`src/rtl/mux_pkg.sv`:
```
// mux_pkg: shared definitions for the mux_rr_stream stream multiplexer.
//   mode_e     : run-time selection mode encodings
//   MAX_CH     : upper bound on channel count supported by the search helper
//   first_from : index of the first set request bit, searching upward from a
//                start offset and wrapping at n-1 -> 0; -1 when none is set
package mux_pkg;

  typedef enum logic [1:0] {
    MODE_SEL  = 2'b00,
    MODE_PRIO = 2'b01,
    MODE_RR   = 2'b10,
    MODE_RSVD = 2'b11
  } mode_e;

  localparam int MAX_CH   = 32;
  localparam int MAX_CH_W = 5;

  // The loop runs downward so that the last hit written is the one closest
  // to the start offset, which is the winner.
  function automatic int first_from(input logic [MAX_CH-1:0] req,
                                    input int n,
                                    input int start);
    int res;
    int idx;
    res = -1;
    for (int k = MAX_CH - 1; k >= 0; k--) begin
      if (k < n) begin
        idx = (start + k) % n;
        if (req[idx[MAX_CH_W-1:0]]) res = idx;
      end
    end
    return res;
  endfunction

endpackage

```
`src/rtl/rr_arbiter.sv`:
```
// rr_arbiter: combinational grant logic for mux_rr_stream.
//   req       in  N_CH  request vector (channel valids)
//   start     in  SELW  MODE_SEL: selected channel; MODE_RR: search start
//   mode      in  2     selection mode (mux_pkg::mode_e encoding)
//   grant     out N_CH  one-hot grant, or zero when nothing is granted
//   grant_idx out SELW  index of the granted channel (0 when no grant)
module rr_arbiter
  import mux_pkg::*;
#(
  parameter int N_CH = 4,
  parameter int SELW = $clog2(N_CH)
) (
  input  logic [N_CH-1:0] req,
  input  logic [SELW-1:0] start,
  input  logic [1:0]      mode,
  output logic [N_CH-1:0] grant,
  output logic [SELW-1:0] grant_idx
);

  logic [MAX_CH-1:0] req_ext;
  int                hit;

  assign req_ext = MAX_CH'(req);

  always_comb begin
    hit       = -1;
    grant     = '0;
    grant_idx = '0;

    case (mode_e'(mode))
      // An out-of-range select (possible when N_CH is not a power of two)
      // simply yields no grant.
      MODE_SEL: begin
        if (int'(start) < N_CH) begin
          if (req_ext[int'(start)]) hit = int'(start);
        end
      end
      MODE_RR:  hit = first_from(req_ext, N_CH, int'(start));
      default:  hit = first_from(req_ext, N_CH, 0);
    endcase

    for (int i = 0; i < N_CH; i++) begin
      if (hit == i) grant[i] = 1'b1;
    end
    if (hit >= 0) grant_idx = SELW'(hit);
  end

endmodule

```
`src/rtl/mux_rr_stream.sv`:
```
// mux_rr_stream: N_CH-channel, W-bit valid/ready stream multiplexer with a
// registered output stage and run-time selectable arbitration.
//   clk       in  1          rising-edge clock
//   rst_n     in  1          asynchronous active-low reset
//   mode      in  2          00 external sel, 01 fixed priority, 10 round-robin,
//                            11 behaves as 01
//   sel       in  SELW       channel index used in mode 00
//   in_data   in  N_CH*W     channel i at [i*W +: W]
//   in_valid  in  N_CH       per-channel valid
//   in_ready  out N_CH       per-channel ready (combinational, zero in reset)
//   out_data  out W          registered data
//   out_chan  out SELW       registered source channel index
//   out_valid out 1          registered valid
//   out_ready in  1          consumer ready
module mux_rr_stream
  import mux_pkg::*;
#(
  parameter int N_CH = 4,
  parameter int W    = 8,
  parameter int SELW = $clog2(N_CH)
) (
  input  logic                clk,
  input  logic                rst_n,
  input  logic [1:0]          mode,
  input  logic [SELW-1:0]     sel,
  input  logic [N_CH*W-1:0]   in_data,
  input  logic [N_CH-1:0]     in_valid,
  output logic [N_CH-1:0]     in_ready,
  output logic [W-1:0]        out_data,
  output logic [SELW-1:0]     out_chan,
  output logic                out_valid,
  input  logic                out_ready
);

  logic [W-1:0]    out_data_q,  out_data_d;
  logic [SELW-1:0] out_chan_q,  out_chan_d;
  logic            out_valid_q, out_valid_d;
  logic [SELW-1:0] rr_ptr_q,    rr_ptr_d;

  logic [N_CH-1:0] grant;
  logic [SELW-1:0] grant_idx;
  logic [SELW-1:0] arb_start;
  logic [W-1:0]    grant_data;
  logic            accept;
  logic            transfer;

  // The arbiter's start input doubles as the external select in mode 00.
  assign arb_start = (mode_e'(mode) == MODE_SEL) ? sel : rr_ptr_q;

  rr_arbiter #(
    .N_CH (N_CH),
    .SELW (SELW)
  ) u_arb (
    .req       (in_valid),
    .start     (arb_start),
    .mode      (mode),
    .grant     (grant),
    .grant_idx (grant_idx)
  );

  assign accept = !out_valid_q || out_ready;

  // Gating with rst_n keeps producers from seeing a ready while in reset.
  assign in_ready = rst_n ? (grant & {N_CH{accept}}) : '0;

  // A grant implies the matching valid, so any ready bit is a transfer.
  assign transfer = |in_ready;

  always_comb begin
    grant_data = '0;
    for (int i = 0; i < N_CH; i++) begin
      if (grant[i]) grant_data = in_data[i*W +: W];
    end
  end

  always_comb begin
    out_data_d  = out_data_q;
    out_chan_d  = out_chan_q;
    out_valid_d = out_valid_q;
    rr_ptr_d    = rr_ptr_q;

    if (accept) begin
      if (transfer) begin
        out_data_d  = grant_data;
        out_chan_d  = grant_idx;
        out_valid_d = 1'b1;
      end else begin
        out_valid_d = 1'b0;
      end
    end

    if (transfer && (mode_e'(mode) == MODE_RR)) begin
      if (grant_idx == SELW'(N_CH - 1)) rr_ptr_d = '0;
      else                              rr_ptr_d = grant_idx + 1'b1;
    end
  end

  always_ff @(posedge clk or negedge rst_n) begin
    if (!rst_n) begin
      out_data_q  <= '0;
      out_chan_q  <= '0;
      out_valid_q <= 1'b0;
      rr_ptr_q    <= '0;
    end else begin
      out_data_q  <= out_data_d;
      out_chan_q  <= out_chan_d;
      out_valid_q <= out_valid_d;
      rr_ptr_q    <= rr_ptr_d;
    end
  end

  assign out_data  = out_data_q;
  assign out_chan  = out_chan_q;
  assign out_valid = out_valid_q;

endmodule
```
`config.mk`:
```
export PLATFORM = ihp-sg13g2
export DESIGN_NAME = mux_rr_stream
export DESIGN_NICKNAME = d
export VERILOG_FILES = /design/src/rtl/mux_pkg.sv /design/src/rtl/rr_arbiter.sv /design/src/rtl/mux_rr_stream.sv
export SDC_FILE = /design/constraint.sdc
export NUM_CORES = 1
export LEC_CHECK = 0
export ABC_AREA = 1
export BUFFER_PORTS_ARGS = -buffer_cell sg13g2_buf_4
export CORE_MARGIN = 20
export CORE_UTILIZATION = 50
export DETAILED_ROUTE_END_ITERATION = 8
export HOLD_SLACK_MARGIN = 0.02
export PLACE_DENSITY = 0.81
export SLEW_MARGIN = 20
export SYNTH_ARGS = -nofsm -noshare
export SYNTH_HDL_FRONTEND = slang
export SYNTH_HIERARCHICAL = 1
export SYNTH_SLANG_ARGS = --single-unit
```
`constraint.sdc`:
```
create_clock -name clk -period 4.8 [get_ports clk]
set_input_delay 0.48 -clock clk [delete_from_list [all_inputs] [get_ports clk]]
set_output_delay 0.48 -clock clk [all_outputs]
set_load 0.02 [all_outputs]
```
# Word-level counts from Yosys, hierarchy flattened
# Cells that the tools add are included.
[op_classes]
addsub = 4
muxes = 32
eq_ne = 5
order_cmp = 6
bitwise = 4
reduce_logical = 10
[ops]
columns = ["operator", "count"]
rows = [
  ["2-to-1 mux 32 bit", 9],
  ["equality test 32 x 3 -> 1 bit, second input constant", 2],
  ["case mux 32 bit (2 select lines)", 1],
  ["equality test 32 x 2 -> 1 bit, second input constant", 1],
  [">= comparator 32 x 1 -> 1 bit, second input constant", 1],
  ["logical NOT 32 bit", 1],
  ["2-to-1 mux 8 bit", 4],
  ["less-than comparator 5 x 6 -> 1 bit, second input constant", 3],
  ["less-than comparator 2 x 6 -> 1 bit, second input constant", 2],
  ["2-to-1 mux 1 bit", 10],
  ["binary-select mux 1 bit (select 3 bit)", 3],
  ["2-to-1 mux 2 bit", 3],
  ["OR reduction 2 bit", 3],
  ["adder 2 x 1 -> 2 bit, second input constant", 2],
  ["adder 2 bit, second input constant", 2],
  ["bitwise AND 4 bit", 1],
  ["equality test 2 bit, second input constant", 2],
  ["2-to-1 mux 4 bit", 1],
  ["OR reduction 4 bit", 1],
  ["bitwise AND 1 bit, first input constant", 3],
  ["binary-select mux 1 bit (select 2 bit)", 1],
  ["logical NOT 2 bit", 1],
  ["AND reduction 2 bit", 1],
  ["logical AND 1 bit", 1],
  ["2 further kinds", 2],
]
[totals]
elab_cells = 65
output_inout_bits = 15
regBits = 13
in_bits = 43

# Depth between registers and ports, before layout
# Gate-level depths: netlist of run 1.
[logic_depth]
word_depth = 18
ltp_mapped = 19
mapped_depth_nobuf = 18

# By module
# The synthesis of run 1 kept the hierarchy.
[modules_own_cells]
columns = ["mod", "area_each_um2", "n_inst", "seq_area_each_um2", "cells_per_inst"]
rows = [
  ["mux_rr_stream", 1816.2, 1, 636.9, 146],
  ["rr_arbiter", 482.6, 1, 0.0, 53],
]

# Worst setup path after synthesis of run 1
# OpenSTA, ideal clock, no wires.
[synth_timing]
path_type = "input -> output"
start = "in mode[0]"
end = "out in_ready[1]"
arrival_ns = 1.591
slack_ns = 2.729
path_stages = 13
required_time_ns = 4.320
path_buffers = 1
path_cell_list = "nor2_1 -> o21ai_1 -> inv_4 -> nand3_1 -> nand2_1 -> nand2_2 -> nand2_2 -> nand2_2 -> nand2_2 -> nor2_1 -> buf_8 -> nand2_1 -> nor2_1"
[synth_between]
elab_chain_len = 16
elab_cells_between_ends = 31
cone_classes = "add/sub (3); eq/ne (2); mux (18); bitwise (4); reduce/logical (4)"
[synth_rtl]
columns = ["item", "line_no", "rtl"]
rows = [
  ["start, declared", "mux_rr_stream.sv:24", "input logic [1:0] mode,"],
  ["logical NOT 2 bit (*)", "mux_rr_stream.sv:48", "assign arb_start = (mode_e'(mode) == MODE_SEL) ? sel : rr_ptr_q;"],
  ["2-to-1 mux 2 bit (*)", "mux_rr_stream.sv:48", ""],
  ["net arb_start[1]", "mux_rr_stream.sv:42", "logic [SELW-1:0] arb_start;"],
  ["adder 2 bit", "mux_pkg.sv:28", "idx = (start + k) % n;"],
  ["OR reduction 2 bit (no line)", "n/a", ""],
  ["bitwise AND 1 bit (no line)", "n/a", ""],
  ["binary-select mux 1 bit (select 3 bit)", "mux_pkg.sv:29", "if (req[idx[MAX_CH_W-1:0]]) res = idx;"],
  ["2-to-1 mux 1 bit (not written as such)", "mux_pkg.sv:29", ""],
  ["2-to-1 mux 32 bit (4 in a row)", "mux_pkg.sv:29", ""],
  ["case mux 32 bit (2 select lines) (*)", "rr_arbiter.sv:30", "case (mode_e'(mode))"],
  ["equality test 32 x 2 -> 1 bit (*)", "rr_arbiter.sv:43", "if (hit == i) grant[i] = 1'b1;"],
  ["2-to-1 mux 1 bit (*)", "rr_arbiter.sv:43", ""],
  ["net grant[1]", "mux_rr_stream.sv:40", "logic [N_CH-1:0] grant;"],
  ["bitwise AND 4 bit (*)", "mux_rr_stream.sv:64", "assign in_ready = rst_n ? (grant & {N_CH{accept}}) : '0;"],
  ["2-to-1 mux 4 bit (*)", "mux_rr_stream.sv:64", ""],
  ["end, declared", "mux_rr_stream.sv:28", "output logic [N_CH-1:0] in_ready,"],
]
# The timed path passes the listed nets; every way through them passes the cells marked *. The select of a mux whose other input is x is not followed.

# Final worst setup path of run 1
[layout_timing]
start = "in mode[1]"
end = "out in_ready[3]"
[layout_between]
elab_chain_len = 16
elab_cells_between_ends = 31
cone_classes = "add/sub (3); eq/ne (2); mux (18); bitwise (4); reduce/logical (4)"
[layout_rtl]
columns = ["item", "line_no"]
rows = [
  ["logical NOT 2 bit (*)", "mux_rr_stream.sv:48"],
  ["2-to-1 mux 2 bit (*)", "mux_rr_stream.sv:48"],
  ["net arb_start[1]", "mux_rr_stream.sv:42"],
  ["adder 2 bit", "mux_pkg.sv:28"],
  ["OR reduction 2 bit (no line)", "n/a"],
  ["bitwise AND 1 bit (no line)", "n/a"],
  ["binary-select mux 1 bit (select 3 bit)", "mux_pkg.sv:29"],
  ["2-to-1 mux 1 bit (not written as such)", "mux_pkg.sv:29"],
  ["2-to-1 mux 32 bit (4 in a row)", "mux_pkg.sv:29"],
  ["case mux 32 bit (2 select lines) (*)", "rr_arbiter.sv:30"],
  ["equality test 32 x 3 -> 1 bit (*)", "rr_arbiter.sv:43"],
  ["2-to-1 mux 1 bit (*)", "rr_arbiter.sv:43"],
  ["net grant[3]", "mux_rr_stream.sv:40"],
  ["bitwise AND 4 bit (*)", "mux_rr_stream.sv:64"],
  ["2-to-1 mux 4 bit (*)", "mux_rr_stream.sv:64"],
]
# Marked as above.

==> impl_metrics.env, run 1 <==
export IMPL_run_status="finished clean"
export IMPL_gp_congestion=0.5154
export IMPL_io_buffers=57
export IMPL_cts_resized=0
export IMPL_tns_ns=0
export IMPL_grt_pass1_vias=1476
export IMPL_grt_usage=0.06584
export IMPL_syn_area_per_cell_um2=11.55
export IMPL_whs_ns=0.3066
export IMPL_cts_sinks=13
export IMPL_worstMarginPinSlew_ns=0.4304
export IMPL_ys_top_cells_by_count="71 x nand2_1, 22 x nand2_2, 15 x nor2_2"
export IMPL_worstPathRequired_ns=4.32
export IMPL_cp_start_kind="input port"
export IMPL_dr_wl_metal3_um=2203
export IMPL_critPathKind="in2out"
export IMPL_rsz0062_at_grt="no"
export IMPL_final_nets=308
export IMPL_syn2layout_area_growth_pct=35.83
export IMPL_place_inst=260
export IMPL_routed_top_layer="Metal4"
export IMPL_start_util=0.5324
export IMPL_synthFlopType="dfrbpq_1"
export IMPL_synth_cell_type_count=19
export IMPL_first_pass_iters=4
export IMPL_holdBufCountCts=0
export IMPL_finalWirelength_um=5178
export IMPL_drive_above_1_share=0.4129
export IMPL_taps=0
export IMPL_wire_per_inst_um=19.61
export IMPL_die_area_mm2=0.01162
export IMPL_period_share=0.4901
export IMPL_cp_arrival_ns=1.87
export IMPL_row_count=17
export IMPL_netlist_instances=199
export IMPL_slowest_delay_ns=0.36
export IMPL_power_density_mw_per_mm2=168.3
export IMPL_setup_viol=0
export IMPL_grt_antenna_before_repair=0
export IMPL_crit_buf_inv=3
export IMPL_final_core_util=0.7231
export IMPL_max_freq_mhz=425.1
export IMPL_min_path_type="reg2reg"
export IMPL_cts_setup_buffers=0
export IMPL_cts_max_level=1
export IMPL_fin_ws_ns=2.448
export IMPL_fillers=243
export IMPL_grt_first_pass_wirelength_um=8560
export IMPL_synth_area_leader_cell="dfrbpq_1"
export IMPL_gr_total_overflow=0
export IMPL_worst_path_max_delay_cell="o21ai_1"
export IMPL_cts_root_buffer="buf_2"
export IMPL_fin_skew_ns=0.001104
export IMPL_vias=1317
export IMPL_post_place_ws_ns=2.363
export IMPL_instances_no_fill=264
export IMPL_post_dp_hpwl_um=4710
export IMPL_syn_num_nets=242
export IMPL_cts_tree="built"
export IMPL_synth_seq_cells=13
export IMPL_slew_limit_headroom=0.8283
export IMPL_synthesis_area_mm2=0.002299
export IMPL_grt_start_max_net_pins=9
export IMPL_p_leak_nw=94.99
export IMPL_die_height_um=107.8
export IMPL_fin_crit_ns=2.352
export IMPL_clock_path_buffers=2
export IMPL_hold_viol_final=0
export IMPL_route_metal4_wl_um=55
export IMPL_top_level_ports=58
export IMPL_cts_buffers=3
export IMPL_drtAntennaViolNets=0
export IMPL_clkLatencyLatePin_ns=0.16
export IMPL_crit_path_end_kind="output pin"
export IMPL_crit_path_frequent_cell="nand2_2"
export IMPL_via_per_inst=4.989
export IMPL_core_mm2=0.004318
export IMPL_drc=0
export IMPL_yosys_top_cells_area="dfrbpq_1 28%, nand2_1 22%, nand2_2 10%, nor2_2 7.1%, nor2b_1 4.7%"
export IMPL_irDropWorstVdd_v=0.001519
export IMPL_fp_dieW_um=107.8
export IMPL_slew_violations=0
export IMPL_yosysMostFrequentCell="nand2_1"
export IMPL_yosys_warnings=4
export IMPL_antenna_cells=0
export IMPL_yosys_area_top_type_share=0.2770
export IMPL_clk_pin_slew_worst_paths_ns=0.06
export IMPL_drt_iter0_markers=50
export IMPL_crit_chain="buf_4 > nor2_1 > o21ai_1 > inv_4 > nand2_2 > nand3_1 > nand2_2 > nand2_2 > nand2_2 > nand2_2 > nor2_2 > nand2_1 > nor2_1 > buf_4"
export IMPL_critical_path_top_delay_family="simple AND/OR/NAND/NOR gates"
export IMPL_path_max_fanout=8
export IMPL_drv_fanout=0
export IMPL_wl_metal2_um=2919
export IMPL_drv_cap=0
export IMPL_ys_seq_area_frac=0.2770
-- layer usage --
metal	GRT usage	vias to the layer above
Metal5	0	-
Metal4	0	0
Metal3	0.09877	22
Metal2	0.1741	550
Metal1	-	745
-- cells in the final DEF, fill, tap and decap left out --
cell	n
a21oi_1	11
a21oi_2	3
and2_1	1
buf_1	9
buf_2	3
buf_4	57
dfrbpq_1	13
inv_1	14
inv_2	2
inv_4	4
nand2_1	71
nand2_2	22
nand2b_1	1
nand3_1	4
nor2_1	11
nor2_2	15
nor2b_1	12
nor3_2	3
o21ai_1	7
xor2_1	1
-- sequential cells by signal, indices dropped and copies added, names as in the netlist --
register and flops:
out_chan 2, out_data 8, rr_ptr_q 2, out_valid 1
-- report_power, final --
group / internal (mW) / switching [mW] / total (mW)
clock network: 0.0131 / 0.0194 / 0.0325
logic: 0.120 / 0.146 / 0.265
registers: 0.210 / 0.0177 / 0.228
total: 0.343 / 0.183 / 0.526
-- through the flow --
stage,total power [mW],area [um^2]
after detailed placement,0.4971,3090
after CTS,0.5282,3123
final,0.5256,3123
after global placement,0.4881,3090
after global routing,0.5632,3123
after floorplan,0.4055,2299
-- final timing paths --
check	startpoint	to	slack, ns	cells past startpoint
max in group asynchronous	rst_n	rr_ptr_q[0]	3.84	3
min	out_chan[0]	out_chan[0]	0.31	2
min reg2reg	out_chan[0]	out_chan[0]	0.31	2
min in group asynchronous	rst_n	out_data[6]	0.71	2
max	mode[1]	in_ready[3]	2.45	14
max reg2reg	rr_ptr_q[1]	out_data[6]	2.75	14
-- logic make-up (layout without fill, tap and decap cells) --
group	count (synthesis)	in the layout	synth area share
flops	13	13	0.2770
buf+inv	24	89	0.1002
xor+xnor	1	1	0.006314
simple gates	140	140	0.5264
compound gates	21	21	0.08998
-- area by class of cell --
class / count / area (um^2) / area share
clock inverter: 1 / 5.443 / 0.001743
timing repair buffer: 66 / 892.7 / 0.2859
multi-input combinational: 162 / 1432 / 0.4585
inverter: 19 / 128.8 / 0.04125
sequential: 13 / 636.9 / 0.2040
clock buffer: 3 / 27.22 / 0.008716
-- worst reg2reg max path, stage delays in order (launching register included) --
cell and delay [ns]:
dfrbpq_1 0.19, inv_1 0.05, o21ai_1 0.36, nand2_1 0.13, o21ai_1 0.06, nand3_1 0.17, nand2_2 0.10, nor2_1 0.08
nand2_1 0.07, a21oi_2 0.07, nor2_2 0.11, buf_1 0.19, buf_1 0.22, nand2_1 0.11, nand2_2 0.05
No activity file was read; power rests on OpenSTA's default activity.
==> run 2, diff against run 1 <==
clock period = 2.3 ns   (was 4.8 ns; I/O delays follow)
==> impl_metrics.env, run 2 (synthesis results as in run 1) <==
export IMPL_row_count=17
export IMPL_post_dp_hpwl_um=4753
export IMPL_slew_limit_headroom=0.8161
export IMPL_cts_sinks=13
export IMPL_clkLatencyLatePin_ns=0.17
export IMPL_gr_total_overflow=0
export IMPL_crit_chain="inv_1 > o21ai_1 > inv_4 > nand3_1 > nand2_1 > nand2_2 > nand2_2 > nand2_2 > nand2_2 > nor2_1 > nand2_1 > nor2_1 > buf_4"
export IMPL_cts_setup_buffers=0
export IMPL_drt_iter0_markers=61
export IMPL_start_util=0.5324
export IMPL_fin_skew_ns=0.0001620
export IMPL_cts_resized=0
export IMPL_wire_per_inst_um=20.08
export IMPL_hold_viol_final=0
export IMPL_io_buffers=57
export IMPL_hold_end="out_valid"
export IMPL_finalWirelength_um=5302
export IMPL_place_inst=260
export IMPL_seq_area_um2=636.9
export IMPL_gp_congestion=0.5187
export IMPL_cts_max_level=1
export IMPL_period_share=0.8327
export IMPL_cts_tree="built"
export IMPL_die_height_um=107.8
export IMPL_taps=0
export IMPL_crit_buf_inv=3
export IMPL_drive_above_1_share=0.4129
export IMPL_cts_buffers=3
export IMPL_drv_fanout=0
export IMPL_grt_first_pass_wirelength_um=8661
export IMPL_instances_no_fill=264
export IMPL_worst_path_max_delay_cell="o21ai_1"
export IMPL_run_status="finished clean"
export IMPL_vias=1329
export IMPL_power_density_mw_per_mm2=351.4
export IMPL_grt_usage=0.06732
export IMPL_whs_path_depth=3
export IMPL_min_path_type="in2reg"
export IMPL_drc=0
export IMPL_final_core_util=0.7231
export IMPL_reg2reg_to="out_data[1]"
export IMPL_max_freq_mhz=522.1
export IMPL_setup_viol=0
export IMPL_slew_violations=0
export IMPL_cts_root_buffer="buf_2"
export IMPL_layout_common_cells="71 x nand2_1, 57 x buf_4, 22 x nand2_2"
export IMPL_antenna_cells=0
export IMPL_final_nets=308
export IMPL_cp_arrival_ns=1.69
export IMPL_fin_ws_ns=0.3847
export IMPL_first_pass_iters=4
export IMPL_clock_path_buffers=2
export IMPL_fillers=215
export IMPL_holdBufCountCts=0
export IMPL_worstMarginPinSlew_ns=0.4610
export IMPL_post_place_ws_ns=0.2838
export IMPL_slowest_delay_ns=0.38
export IMPL_crit_path_end_kind="output pin"
export IMPL_multi_input_area_mm2=0.001432
export IMPL_critical_path_top_delay_family="simple AND/OR/NAND/NOR gates"
export IMPL_min_from="out_ready"
export IMPL_p_leak_nw=99.74
export IMPL_final_common_cell="nand2_1"
export IMPL_fin_crit_ns=1.915
export IMPL_drtAntennaViolNets=0
export IMPL_whs_ns=0.3005
export IMPL_irDropWorstVdd_v=0.002319
export IMPL_cp_start_kind="flop"
export IMPL_rsz0062_at_grt="no"
export IMPL_die_area_mm2=0.01162
export IMPL_critPathKind="reg2out"
export IMPL_worstReg2RegStart="rr_ptr_q[1]"
export IMPL_crit_path_frequent_cell="nand2_2"
export IMPL_core_mm2=0.004318
export IMPL_clk_pin_slew_worst_paths_ns=0.07
export IMPL_rrSetupSlack_ns=0.42
export IMPL_tns_ns=0
export IMPL_grt_start_max_net_pins=9
export IMPL_worstPathRequired_ns=2.07
export IMPL_grt_antenna_before_repair=0
export IMPL_worst_r2r_path_depth=17
export IMPL_syn2layout_area_growth_pct=35.83
export IMPL_via_per_inst=5.034
export IMPL_largest_reg_flops=8
export IMPL_top_level_ports=58
export IMPL_drv_cap=0
export IMPL_fp_dieW_um=107.8
export IMPL_grt_pass1_vias=1445
export IMPL_path_max_fanout=6
-- run 2: report_power, final --
group / switching [mW] / total (mW) / internal, mW
sequential: 0.0339 / 0.472 / 0.438
clock: 0.0425 / 0.0700 / 0.0274
combinational: 0.305 / 0.555 / 0.250
total: 0.382 / 1.10 / 0.715
-- run 2: area by class of cell --
class | instances | share of cell area
repair buffers | 66 | 0.2859
clock inverters | 1 | 0.001743
flip-flops and latches | 13 | 0.2040
inverters | 19 | 0.04125
clock buffers | 3 | 0.008716
multi-input cells | 162 | 0.4585
-- run 2: per-layer routing --
metal,routed length (um),vias to the layer above,share of wire,global-route usage
Metal2,3015,567,0.57,0.1797
Metal5,0,-,0,0
Metal1,-,747,-,-
Metal3,2232,15,0.42,0.09909
Metal4,54,0,0.010,0.0008621
-- run 2: worst max-delay path by stage --
stage,depth (start not counted),to,from
floorplan,18,out_data[0],mode[0]
global placement,18,out_data[5],mode[0]
detailed placement,18,out_data[1],mode[0]
CTS,13,in_ready[1],rr_ptr_q[1]
global route,13,in_ready[1],rr_ptr_q[1]
finish,13,in_ready[1],rr_ptr_q[1]
-- run 2: metrics by stage --
| step | power (mW) | cell area (um^2) |
|---|---|---|
| after floorplan | 0.8462 | 2299 |
| after global placement | 1.021 | 3090 |
| after detailed placement | 1.038 | 3090 |
| after CTS | 1.105 | 3123 |
| after global routing | 1.178 | 3123 |
| final | 1.097 | 3123 |
-- run 2: worst reg2reg max path, delay by kind of cell, from the launching register on --
kind                   cells  stage delay (ns)
buffers and inverters      3             0.29
AO/OA/AOI/OAI              2             0.47
AND/OR/NAND/NOR           12             0.83
flip-flops                 1             0.19
==> run 3, diff against run 2 <==
CORE_UTILIZATION = 46   (was 50)
PLACE_DENSITY = 0.78   (was 0.81)
clock period = 1.6 ns   (was 2.3 ns; I/O delays follow)
==> impl_metrics.env, run 3 (synthesis results as in run 1) <==
export IMPL_fp_dieW_um=110.7
export IMPL_antenna_cells=0
export IMPL_drv_fanout=0
export IMPL_power_density_mw_per_mm2=516.1
export IMPL_slew_violations=0
export IMPL_gp_congestion=0.5335
export IMPL_die_height_um=110.7
export IMPL_gr_total_overflow=0
export IMPL_finalPower_mw=1.862
export IMPL_crit_buf_inv=5
export IMPL_grt_pass1_vias=1493
export IMPL_finalWirelength_um=5865
export IMPL_worst_path_max_delay_cell="dfrbpq_1"
export IMPL_p_leak_nw=86.79
export IMPL_rsz0062_at_grt="yes"
export IMPL_fin_ws_ns=-0.03410
export IMPL_final_nets=336
export IMPL_path_max_fanout=6
export IMPL_io_buffers=57
export IMPL_worstPathRequired_ns=1.44
export IMPL_clkLatencyLatePin_ns=0.17
export IMPL_grt_first_pass_wirelength_um=8769
export IMPL_grt_antenna_before_repair=0
export IMPL_final_core_util=0.8014
export IMPL_max_freq_mhz=612.0
export IMPL_die_area_mm2=0.01225
export IMPL_fin_skew_ns=0.001222
export IMPL_drtAntennaViolNets=0
export IMPL_post_dp_hpwl_um=4700
export IMPL_grt_usage=0.06258
export IMPL_crit_path_end_kind="output pin"
export IMPL_syn2layout_area_growth_pct=56.98
export IMPL_first_pass_iters=4
export IMPL_top_level_ports=58
export IMPL_drt_iter0_markers=87
export IMPL_vias=1486
export IMPL_critPathKind="reg2out"
export IMPL_start_util=0.5105
export IMPL_period_share=1.021
export IMPL_cts_buffers=3
export IMPL_irDropWorstVdd_v=0.004325
export IMPL_post_place_ws_ns=-0.1417
export IMPL_min_path_type="in2reg"
export IMPL_cts_tree="built"
export IMPL_layout_common_cells="59 x buf_4, 49 x nand2_2, 44 x nand2_1"
export IMPL_stdcell_area_mm2=0.003609
export IMPL_hold_viol_final=0
export IMPL_tns_ns=-0.1352
export IMPL_slew_limit_headroom=0.9205
export IMPL_cp_start_kind="flop"
export IMPL_placed_area_mm2=0.003279
export IMPL_wire_per_inst_um=20.09
export IMPL_critical_path_top_delay_family="simple AND/OR/NAND/NOR gates"
export IMPL_failed_checks="negative setup slack"
export IMPL_via_per_inst=5.089
export IMPL_holdBufCountCts=0
export IMPL_setup_viol=10
export IMPL_taps=0
export IMPL_run_status="finished, violations left"
export IMPL_place_inst=277
export IMPL_core_mm2=0.004503
export IMPL_clk_pin_slew_worst_paths_ns=0.04
export IMPL_cp_arrival_ns=1.47
export IMPL_worstMarginPinSlew_ns=0.1993
export IMPL_largest_reg_flops=8
export IMPL_drive_above_1_share=0.5479
export IMPL_fin_crit_ns=1.634
export IMPL_slowest_delay_ns=0.19
export IMPL_crit_path_frequent_cell="nand2_2"
export IMPL_cts_root_buffer="buf_4"
export IMPL_row_count=17
export IMPL_crit_chain="inv_2 > o21ai_1 > buf_8 > inv_4 > nand2_2 > nand3_1 > nand2_2 > nand2_2 > nand2_2 > nand2_2 > nor2_2 > nand2_2 > buf_1 > nor2_2 > buf_8"
export IMPL_instances_no_fill=292
export IMPL_drc=0
export IMPL_clock_path_buffers=2
export IMPL_cts_max_level=1
export IMPL_grt_start_max_net_pins=9
export IMPL_whs_ns=0.2437
export IMPL_cts_sinks=13
export IMPL_final_common_cell="buf_4"
export IMPL_drv_cap=0
## run 3: timing repair
item                                   CTS  global route
endpoints found under the hold margin    0             0
resized for setup                        2            47
setup endpoints to repair               10            17
setup buffers                            4             7
pin swaps                                4            17
## run 3: worst min-delay path: stages
cell,delay [ns]
buf_4,0.06
nor2b_1,0.05
nor2_1,0.04
nand2_1,0.03
nand2_1,0.04
## run 3: per-layer routing
| layer | global-route usage | vias up | routed length [um] |
|---|---|---|---|
| Metal1 | - | 805 | - |
| Metal2 | 0.1562 | 661 | 3248 |
| Metal3 | 0.1011 | 20 | 2519 |
| Metal4 | 0 | 0 | 97 |
| Metal5 | 0 | - | 0 |
## run 3: final timing paths
path	start	endpoint	slack, ns	cells past startpoint
max	rr_ptr_q[1]	in_ready[3]	-0.03	15
min	in_data[26]	out_data[2]	0.24	5
max reg2reg	rr_ptr_q[1]	rr_ptr_q[1]	-0.03	18
min reg2reg	out_chan[0]	out_chan[0]	0.30	2
max in group asynchronous	rst_n	rr_ptr_q[1]	0.94	3
min in group asynchronous	rst_n	out_data[6]	0.41	2
## run 3: area by class of cell
class	count	area, um^2
Multi-Input combinational cell	162	1555
Timing Repair Buffer	94	1236
Fill cell	222	894.5
Sequential cell	13	636.9
Inverter	19	132.5
Clock buffer	3	43.55
Clock inverter	1	5.443
## run 3: report_power, final
part | total (mW) | switching [mW] | internal [mW]
Combinational | 1.04 | 0.518 | 0.524
Clock | 0.134 | 0.0631 | 0.0709
Sequential | 0.686 | 0.0531 | 0.633
Total | 1.86 | 0.634 | 1.23
